`src/rtl/write_arbiter.sv`:
```
// Shares one write submodule among NUM_PORTS requesters with a one-cycle ack per write.
// Define WRITE_ARBITER_FIXED_PRIO_EN for fixed priority (lowest index wins) instead of round-robin.
//
// state       | meaning
// IDLE        | waiting for any req; picks winner and latches addr/data
// ISSUE       | one-cycle wr_start to the submodule
// WAIT_BUSY   | waiting for the submodule to drop wr_done
// WAIT_DONE   | waiting for wr_done; captures wr_resp
// RESPOND     | ack pulse to the granted port
module write_arbiter #(
  parameter int NUM_PORTS  = 4,
  parameter int GRANT_WDTH = 2,
  parameter int ADDR_WDTH  = 4,
  parameter int DATA_WDTH  = 32,
  parameter int RESP_WDTH  = 1
) (
  input  logic                           clk,
  input  logic                           rst_n,
  input  logic [NUM_PORTS-1:0]           req,
  input  logic [NUM_PORTS*ADDR_WDTH-1:0] req_addr,
  input  logic [NUM_PORTS*DATA_WDTH-1:0] req_data,
  output logic [NUM_PORTS-1:0]           ack,
  output logic [RESP_WDTH-1:0]           rsp,
  output logic [GRANT_WDTH-1:0]          grant_id,
  output logic                           busy,
  output logic                           wr_start,
  output logic [ADDR_WDTH-1:0]           wr_addr,
  output logic [DATA_WDTH-1:0]           wr_data,
  input  logic                           wr_done,
  input  logic [RESP_WDTH-1:0]           wr_resp
);

  typedef enum logic [2:0] {
    S_IDLE      = 3'd0,
    S_ISSUE     = 3'd1,
    S_WAIT_BUSY = 3'd2,
    S_WAIT_DONE = 3'd3,
    S_RESPOND   = 3'd4
  } state_t;

  state_t                  state_q, state_d;
  logic [GRANT_WDTH-1:0]   grant_id_q, grant_id_d;
  logic [ADDR_WDTH-1:0]    wr_addr_q, wr_addr_d;
  logic [DATA_WDTH-1:0]    wr_data_q, wr_data_d;
  logic [RESP_WDTH-1:0]    rsp_q, rsp_d;

  logic                    found;
  logic [GRANT_WDTH-1:0]   pick;
  logic [ADDR_WDTH-1:0]    pick_addr;
  logic [DATA_WDTH-1:0]    pick_data;

`ifdef WRITE_ARBITER_FIXED_PRIO_EN
  always_comb begin
    found     = 1'b0;
    pick      = '0;
    pick_addr = '0;
    pick_data = '0;
    for (int i = 0; i < NUM_PORTS; i++) begin
      if (!found && req[i]) begin
        found     = 1'b1;
        pick      = GRANT_WDTH'(i);
        pick_addr = req_addr[i*ADDR_WDTH +: ADDR_WDTH];
        pick_data = req_data[i*DATA_WDTH +: DATA_WDTH];
      end
    end
  end
`else
  logic [GRANT_WDTH-1:0]   last_grant_q, last_grant_d;

  // Two passes: ports above last_grant first, then wrap to the ports at or below it.
  always_comb begin
    found     = 1'b0;
    pick      = '0;
    pick_addr = '0;
    pick_data = '0;
    for (int i = 0; i < NUM_PORTS; i++) begin
      if (!found && req[i] && (i > int'(last_grant_q))) begin
        found     = 1'b1;
        pick      = GRANT_WDTH'(i);
        pick_addr = req_addr[i*ADDR_WDTH +: ADDR_WDTH];
        pick_data = req_data[i*DATA_WDTH +: DATA_WDTH];
      end
    end
    for (int i = 0; i < NUM_PORTS; i++) begin
      if (!found && req[i] && (i <= int'(last_grant_q))) begin
        found     = 1'b1;
        pick      = GRANT_WDTH'(i);
        pick_addr = req_addr[i*ADDR_WDTH +: ADDR_WDTH];
        pick_data = req_data[i*DATA_WDTH +: DATA_WDTH];
      end
    end
  end

  always_comb begin
    last_grant_d = last_grant_q;
    if ((state_q == S_IDLE) && found) last_grant_d = pick;
  end

  always_ff @(posedge clk or negedge rst_n) begin
    if (!rst_n) last_grant_q <= GRANT_WDTH'(NUM_PORTS - 1);
    else        last_grant_q <= last_grant_d;
  end
`endif

  always_comb begin
    state_d    = state_q;
    grant_id_d = grant_id_q;
    wr_addr_d  = wr_addr_q;
    wr_data_d  = wr_data_q;
    rsp_d      = rsp_q;
    wr_start   = 1'b0;
    ack        = '0;
    busy       = 1'b1;
    case (state_q)
      S_IDLE: begin
        busy = 1'b0;
        if (found) begin
          grant_id_d = pick;
          wr_addr_d  = pick_addr;
          wr_data_d  = pick_data;
          state_d    = S_ISSUE;
        end
      end
      S_ISSUE: begin
        wr_start = 1'b1;
        state_d  = S_WAIT_BUSY;
      end
      S_WAIT_BUSY: begin
        if (!wr_done) state_d = S_WAIT_DONE;
      end
      S_WAIT_DONE: begin
        if (wr_done) begin
          rsp_d   = wr_resp;
          state_d = S_RESPOND;
        end
      end
      S_RESPOND: begin
        ack     = NUM_PORTS'(1) << grant_id_q;
        state_d = S_IDLE;
      end
      default: begin
        busy    = 1'b0;
        state_d = S_IDLE;
      end
    endcase
  end

  always_ff @(posedge clk or negedge rst_n) begin
    if (!rst_n) begin
      state_q    <= S_IDLE;
      grant_id_q <= '0;
      wr_addr_q  <= '0;
      wr_data_q  <= '0;
      rsp_q      <= '0;
    end else begin
      state_q    <= state_d;
      grant_id_q <= grant_id_d;
      wr_addr_q  <= wr_addr_d;
      wr_data_q  <= wr_data_d;
      rsp_q      <= rsp_d;
    end
  end

  assign grant_id = grant_id_q;
  assign wr_addr  = wr_addr_q;
  assign wr_data  = wr_data_q;
  assign rsp      = rsp_q;

endmodule
```
`config.mk`:
```
export PLATFORM = asap7
export DESIGN_NAME = write_arbiter
export DESIGN_NICKNAME = d
export VERILOG_FILES = /design/src/rtl/write_arbiter.sv
export SDC_FILE = /design/constraint.sdc
export NUM_CORES = 1
export LEC_CHECK = 0
export ABC_AREA = 0
export BUFFER_PORTS_ARGS = -buffer_cell BUFx2_ASAP7_75t_R
export CAP_MARGIN = 20
export CORE_AREA = 1 1 11.9 12.1
export CORNER = TC
export CTS_CLUSTER_DIAMETER = 25
export DETAILED_ROUTE_END_ITERATION = 6
export DIE_AREA = 0 0 12.9 13.1
export PLACE_DENSITY = 0.81
export SYNTH_ARGS = -nofsm -noshare
export SYNTH_HDL_FRONTEND = slang
export SYNTH_SLANG_ARGS = --single-unit
```
`constraint.sdc`:
```
# times in ps, capacitances in fF
create_clock -name clk -period 360 [get_ports clk]
set_clock_uncertainty 5 [all_clocks]
set_input_delay 36 -clock clk [delete_from_list [all_inputs] [get_ports clk]]
set_output_delay 36 -clock clk [all_outputs]
set_load 0.5 [all_outputs]
```
### Yosys cells after proc, flatten, opt, wreduce, memory -nomap -nowiden

Cells that the tools add are included.

| operators by class | value |
|---|---|
| $add $sub $neg | 0 |
| $mul | 0 |
| div/mod/pow operators | 0 |
| magnitude comparators | 6 |
| eq/ne operators | 7 |
| shifts and indexed selects | 1 |
| mux-type cells | 35 |
| bitwise logic cells | 0 |
| reduce and logical (&&, ||, !) cells | 24 |

Operators by type and width:

| kind | count |
|---|---|
| 32-bit two-way mux | 7 |
| 4-bit two-way mux | 8 |
| 1-bit logical AND | 13 |
| 2-bit two-way mux | 6 |
| 3-bit case mux with 4 select lines | 1 |
| 1-bit two-way mux | 10 |
| 3-bit two-way mux | 3 |
| 3-bit by 2-bit equality test with 1-bit output, second input constant | 2 |
| 1-bit zero test | 6 |
| 2-bit != test, second input constant | 3 |
| 2-bit > comparator, first input constant | 2 |
| 2-bit less-or-equal comparator, first input constant | 2 |
| 2-bit AND reduction | 2 |
| 4-bit OR reduction | 1 |
| 1-bit by 2-bit << shifter with 4-bit output, first input constant | 1 |
| 3-bit by 1-bit equality test with 1-bit output, second input constant | 1 |
| 3-bit equality test, second input constant | 1 |
| 3-bit zero test | 1 |
| 3-bit AND reduction | 1 |
| 1-bit by 2-bit > comparator with 1-bit output, first input constant | 1 |
| 1-bit by 2-bit less-or-equal comparator with 1-bit output, first input constant | 1 |

| word-level totals | value |
|---|---|
| flip-flop bits (word level) | 44 |
| bits in latches | 0 |
| bits in writable memories | 0 |
| bits in read-only memories | 0 |
| bits of input ports | 152 |
| output and inout bits | 45 |
| memories kept | 0 |

### Depth between registers and ports, before layout

Gate-level depths: netlist of run 1.

| depth | value |
|---|---|
| depth in word-level cells | 28 |
| depth in mapped cells | 8 |
| depth with buffers taken out | 5 |

### Worst setup path before layout of run 1

OpenSTA, ideal clock, no wires.

| timing | value |
|---|---|
| path kind | reg-to-reg |
| start point | reg last_grant_q[1] |
| end point | reg wr_addr_q[2] (netlist: wr_addr[2]) |
| library setup time | 18.8 ps |
| arrival | 266.4 ps |
| required time | 336.2 ps |
| slack | 69.8 ps |
| stages on the path, launching flop included | 8 |
| cell sequence | DFFASRHQNx1 BUFx4f OR3x1 AOI21x1 BUFx6f AO32x1 AO211x2 OA22x2 |

| between the ends | value |
|---|---|
| longest elaborated chain between the ends | 27 |

Ends and longest elaborated chain:

| what | RTL line | text |
|---|---|---|
| from (decl) | 68 | `logic [GRANT_WDTH-1:0] last_grant_q, last_grant_d;` |
| from (signal assigned) | 100 | `if (!rst_n) last_grant_q <= GRANT_WDTH'(NUM_PORTS - 1);` |
| from (signal assigned) | 101 | `else last_grant_q <= last_grant_d;` |
| 1-bit by 2-bit > comparator with 1-bit output | 77 | `if (!found && req[i] && (i > int'(last_grant_q))) begin` |
| 1-bit logical AND | 77 |  |
| 1-bit two-way mux | 77 |  |
| 1-bit zero test | 77 |  |
| 1-bit logical AND (2 in a row) | 77 |  |
| 1-bit two-way mux | 77 |  |
| 1-bit zero test | 77 |  |
| 1-bit logical AND (2 in a row) | 77 |  |
| [... 7 more ...] | - |  |
| 1-bit two-way mux | 85 | `if (!found && req[i] && (i <= int'(last_grant_q))) begin` |
| 1-bit zero test | 85 |  |
| 1-bit logical AND (2 in a row) | 85 |  |
| 1-bit two-way mux | 85 |  |
| 1-bit zero test | 85 |  |
| 1-bit logical AND (2 in a row) | 85 |  |
| 1-bit two-way mux | 85 |  |
| 2-bit AND reduction (no source line) | - |  |
| to (signal assigned) | 158 | `wr_addr_q <= wr_addr_d;` |
| to (decl) | 43 | `logic [ADDR_WDTH-1:0] wr_addr_q, wr_addr_d;` |

Several ways; a longest one is shown, not always the timed one.
A chain may end at the register's enable or synchronous reset.

### Worst setup path after layout of run 1

| timing | value |
|---|---|
| start point | reg last_grant_q[0] |
| end point | reg wr_data_q[6] (netlist: wr_data[6]) |

| between the ends | value |
|---|---|
| longest elaborated chain between the ends | 27 |

Ends and longest elaborated chain:

| what | RTL line | text |
|---|---|---|
| 1-bit by 2-bit > comparator with 1-bit output | 77 |  |
| 1-bit logical AND | 77 |  |
| 1-bit two-way mux | 77 |  |
| 1-bit zero test | 77 |  |
| 1-bit logical AND (2 in a row) | 77 |  |
| 1-bit two-way mux | 77 |  |
| 1-bit zero test | 77 |  |
| 1-bit logical AND (2 in a row) | 77 |  |
| [... 7 more ...] | - |  |
| 1-bit two-way mux | 85 |  |
| 1-bit zero test | 85 |  |
| 1-bit logical AND (2 in a row) | 85 |  |
| 1-bit two-way mux | 85 |  |
| 1-bit zero test | 85 |  |
| 1-bit logical AND (2 in a row) | 85 |  |
| 1-bit two-way mux | 85 |  |
| 2-bit AND reduction (no source line) | - |  |
| to (signal assigned) | 159 | `wr_data_q <= wr_data_d;` |
| to (decl) | 44 | `logic [DATA_WDTH-1:0] wr_data_q, wr_data_d;` |

Several ways; a longest one is shown, not always the timed one.

==> results.cfg, run 1 <==
[outcome]
status = completed

[grt]
grt_pass1_wl_um = 2710
grt_pass1_vias = 5662
grt_overflow_total = 0
grt_usage_pct = 12.54
grt_max_degree = 40

[timing]
rsz0062_at_grt = false
hold_viol_final = 0
worst_slew_pin_slew_ps = 144.8
timing.hold.ws_ps = 2.183
setup_slack_ps = 15.45
setup_viol = 0
period_share_pct = 95.71
relSlewSlack_pct = 54.76
fin_setup_tns_ps = 0
fmax_mhz = 2902
slew_viol_final = 0
post-route-min-period_ps = 344.5

[pwr]
p_leak_nw = 53.33
ir_drop_mv = 6.128
p_comb_share_pct = 63.7
p_switching_mw = 0.3967
power_mw = 1.062
p_sw_share_pct = 37.36
power.share.sequential_pct = 28.1
p_int_mw = 0.6650
p_clk_share_pct = 8.2
powerDensity_mw_per_mm2 = 14330

[floorplan]
initial_utilization_pct = 48.97
rows = 40
dieHeight_um = 13.10
coreArea_um2 = 117.2
die_w_um = 12.90
die_area_um2 = 169.0
num_io_pins = 197

[synthesis]
syn_area_um2 = 57.40
syn-instance-count = 439
synth_seq_cells = 44
ys_seq_area_share_pct = 29.06
ys_types = 30
synth_area_per_cell_um2 = 0.1308
yosys_warnings = 1

[job]
max-cap-violations = 0

[route]
drc = 0
drtIter0Drc = 210
routed_via_density = 8.053
ant_nets = 0
firstDrtPassIters = 4
route.m3.wl_um = 841
wl_m4_um = 311
vias = 5903
wl_um = 1805
m2Wirelength_um = 559
wire_per_inst_um = 2.462

[clocking]
path_clk_slew_ps = 25
htree_levels = 2
ctsRootBufferMaster = BUFx4
numClockSinks = 44
post_cts_resized = 0
cts_tree = built
worstSkewPairLatency_ps = 58
cts-hold-fix-buffers = 2
clk_path_buf_depth = 2
cts_buffers = 5
postCtsSetupBuffers = 0

[critical_path]
reg2reg_depth = 6
r2r-end = wr_data[6]
cp-startpoint = last_grant_q[0]
r2r_start = last_grant_q[0]
worst-setup-path-type = reg -> reg
r2r_setup_slack_ps = 15
crit_fanout = 36
endpoint_kind = flop
setup.worst_path.start_class = flop
worstPathRequired_ps = 396
arrival_ps = 381

[place]
post-place-ws_ps = 24.79
io_buffers = 196
place_congestion = 0.5632
place_hpwl_um = 1273

[cells_and_area]
final_cell_mix = 201 x BUFx2, 69 x AO21x1, 48 x INVx1
nNetsFinal = 804
drive_above_1_share_pct = 51.30
mostFrequentLayoutCell = BUFx2
area_delta_synth_final_pct = 29.06
diodes = 0

[hold_path]
min_path_type = in -> async
Yosys cell counts (all sizes together):
master,n,area (µm²)
AO221,40,5.832
BUF,49,4.243
AO222,31,5.424
AND3,43,3.762
XNOR2,1,0.1604
AOI21,4,0.4666
AO32,5,0.5832
OAI22,1,0.1458
AND2,34,3.033
OA22,36,5.249
OR3,4,0.3499
OR4,3,0.3062
AND5,1,0.2916
AO211,1,0.2333
OA211,3,0.3499
DFFASRHQN,44,16.68
NAND2,5,0.4957
NOR2,3,0.2624
TIEHI,1,0.04374
OA21,6,0.6124
INV,49,2.158
AND4,1,0.1021
AO21,69,6.036
OAI21,5,0.5832
power groups by stage:
stage               Combinational, mW  Clock [mW]  Sequential, mW
floorplan                       0.535           0           0.295
global placement                0.663           0           0.302
detailed placement              0.673           0           0.303
CTS                             0.675      0.0881           0.298
global route                    0.705      0.0927           0.302
finish                          0.676      0.0874           0.298
flip-flops by register name (all words and copies together) (netlist names):
name and cells:
rsp 1, grant_id 2, last_grant_q 2, wr_data 32, wr_addr 4, state_q 3
per-layer routing:
| layer | vias up | share of wire (%) | GRT usage (%) |
|---|---|---|---|
| M7 | - | 0 | 0 |
| M6 | 0 | 0 | 0 |
| M5 | 0 | 5.2 | 3.801 |
| M4 | 128 | 17 | 4.335 |
| M3 | 663 | 47 | 25.87 |
| M2 | 3030 | 31 | 27.33 |
| M1 | 2082 | - | - |
metrics by stage:
stage / instances / utilization [%] / area, µm²
after floorplan: 482 / - / 59.28
after global placement: 722 / 62.30 / 73.03
after detailed placement: 722 / 62.30 / 73.03
after CTS: 732 / 63.13 / 74.01
after global routing: 733 / 63.20 / 74.08
final: 733 / 63.20 / 74.08
worst max-delay path, stage by stage, from the launching register on:
cell         delay [ps]
DFFASRHQNx1          71
BUFx3                47
AND2x4               35
OAI21x1              12
OA211x2              73
AO221x1              48
OA22x2               23
cells by family (layout without fill, tap and decap cells):
| family | count (synthesis) | count (layout) | share of synthesized area, % |
|---|---|---|---|
| AND/OR/NAND/NOR | 94 | 94 | 14.99 |
| XOR/XNOR | 1 | 1 | 0.2794 |
| flip-flops | 44 | 44 | 29.06 |
| AO/OA/AOI/OAI | 201 | 201 | 44.45 |
| other | 1 | 44 | 0.07620 |
| buffers and inverters | 98 | 269 | 11.15 |
worst max path at each step:
| stage | slack, ps | cells after the start | endpoint |
|---|---|---|---|
| 2_1_floorplan | 70 | 7 | wr_addr[2] |
| 3_3_place_gp | 29 | 6 | wr_data[1] |
| 3_5_place_dp | 25 | 6 | wr_data[12] |
| 4_1_cts | 21 | 6 | wr_data[12] |
| 5_1_grt | 11 | 6 | wr_data[13] |
| 6_report | 15 | 6 | wr_data[6] |
final cells by class:
cell class / count / area, µm²
clock buffer: 8 / 0.8311
fill: 657 / 43.14
inverter: 49 / 2.158
multi-input combinational: 296 / 34.28
sequential: 44 / 16.68
tap: 80 / 2.333
tie: 44 / 1.925
timing repair buffer: 212 / 15.88
Note: power is estimated with default switching activity, not from simulation.
==> run 2: changes to the inputs <==
- SETUP_SLACK_MARGIN: not set -> 40.0
==> results.cfg, run 2 (synthesized netlist as in run 1, its figures left out) <==
[place]
place_congestion = 0.5632
dp.cells = 722
place_hpwl_um = 1273
io_buffers = 196
post-place-ws_ps = 24.79

[clocking]
htree_levels = 2
cts_buffers = 5
numClockSinks = 44
worstSkewPairLatency_ps = 58
ctsRootBufferMaster = BUFx4
path_clk_slew_ps = 25
clk_path_buf_depth = 2
cts_tree = built

[hold_path]
min_path_type = in -> async

[floorplan]
die_w_um = 12.90
die_area_um2 = 169.0
dieHeight_um = 13.10
initial_utilization_pct = 48.97
num_io_pins = 197
rows = 40
coreArea_um2 = 117.2

[critical_path]
cp-startpoint = last_grant_q[1]
crit_fanout = 36
arrival_ps = 355
worst-setup-path-type = reg -> reg
crit_path_max_incr_delay_ps = 93
cp_slowest_cell = AND5x2
r2r_start = last_grant_q[1]
worstPathRequired_ps = 399
endpoint = wr_addr[2]
path_buf_inv = 0
endpoint_kind = flop
crit_chain = NOR2x1 > AND5x2 > AO32x1 > AO211x2 > OA22x2
r2r_setup_slack_ps = 43
reg2reg_depth = 5
crit_family = simple AND/OR/NAND/NOR gates
r2r-end = wr_addr[2]
cp.depth = 5
setup.worst_path.start_class = flop

[cells_and_area]
seqCellArea_um2 = 16.68
final_cell_mix = 201 x BUFx2, 69 x AO21x1, 48 x INVx1
nFillCells = 651
layout.cells.non_filler = 739
diodes = 0
largest_register_ffs = 32
area_delta_synth_final_pct = 30.38
nNetsFinal = 810
mostFrequentLayoutCell = BUFx2
multi_input_area_um2 = 34.66
drive_above_1_share_pct = 51.75

[pwr]
power.share.sequential_pct = 27.7
p_leak_nw = 54.35
p_clk_share_pct = 8.2
p_int_mw = 0.6715
powerDensity_mw_per_mm2 = 14380
p_sw_share_pct = 37.60
p_switching_mw = 0.4046
p_comb_share_pct = 64.2
power_mw = 1.076
ir_drop_mv = 6.116

[timing]
timing.hold.ws_ps = 1.588
slew_viol_final = 0
post-route-min-period_ps = 316.7
fin_setup_tns_ps = 0
setup_viol = 0
fmax_mhz = 3158
hold_viol_final = 0
worst_slew_pin_slew_ps = 141.6
rsz0062_at_grt = true
period_share_pct = 87.96
setup_slack_ps = 43.34
relSlewSlack_pct = 55.74

[route]
wl_um = 1851
drtIter0Drc = 226
ant_nets = 0
wire_per_inst_um = 2.505
drc = 0
vias = 6006
firstDrtPassIters = 5
routed_via_density = 8.127

[job]
max-cap-violations = 0

[grt]
grt_usage_pct = 12.84
grt_pass1_vias = 5696
grt_pass1_wl_um = 2761
grt_overflow_total = 0
grt_max_degree = 40

[outcome]
status = completed
## run 2: cell type report
type,count,area share [%]
sequential,44,22.29
clock buffer,8,1.110
multi-input combinational,299,46.31
tap,80,3.117
tie,44,2.572
inverter,49,2.883
timing repair buffer,215,21.72
## run 2: worst min path at each step
stage | end | slack [ps] | cells after the start
CTS | state_q[0] | 0.2 | 3
finish | wr_data[18] | 2 | 2
floorplan | last_grant_q[0] | 4 | 0
global placement | wr_data[18] | 55 | 1
global route | rsp | 4 | 3
detailed placement | wr_data[18] | 55 | 1
## run 2: power groups by stage
stage | logic [mW] | clock network [mW] | registers [mW]
after floorplan | 0.535 | 0 | 0.295
after global placement | 0.663 | 0 | 0.302
after detailed placement | 0.673 | 0 | 0.303
after CTS | 0.686 | 0.0881 | 0.298
after global routing | 0.719 | 0.0928 | 0.301
final | 0.691 | 0.0880 | 0.298
## run 2: routing by layer
layer  vias up  wire, µm  global-route usage [%]
M2        3062       570                   27.99
M6           0         0                       0
M7           -         0                       0
M1        2101         -                       -
M4         138       327                   4.478
M5           2        96                   3.776
M3         703       856                   26.56
## run 2: timing repair
item / in CTS / in global routing
gates cloned: 3 / 0
setup buffers: 1 / 2
gates resized for setup: 2 / 2
endpoints found under the setup margin: 36 / 35
hold buffers: 2 / 1
pin swaps: 4 / 3
hold endpoints to repair: 25 / 1
## run 2: metrics by stage
stage / instance area, µm² / util (%)
4_1_cts: 74.50 / 63.56
3_3_place_gp: 73.03 / 62.30
2_1_floorplan: 59.28 / -
6_report: 74.84 / 63.84
5_1_grt: 74.84 / 63.84
3_5_place_dp: 73.03 / 62.30
## run 2: worst reg2reg max path, stage delays in order, from the launching register on
cell and delay, ps:
DFFASRHQNx1 78, NOR2x1 25, AND5x2 93, AO32x1 55
AO211x2 25, OA22x2 22
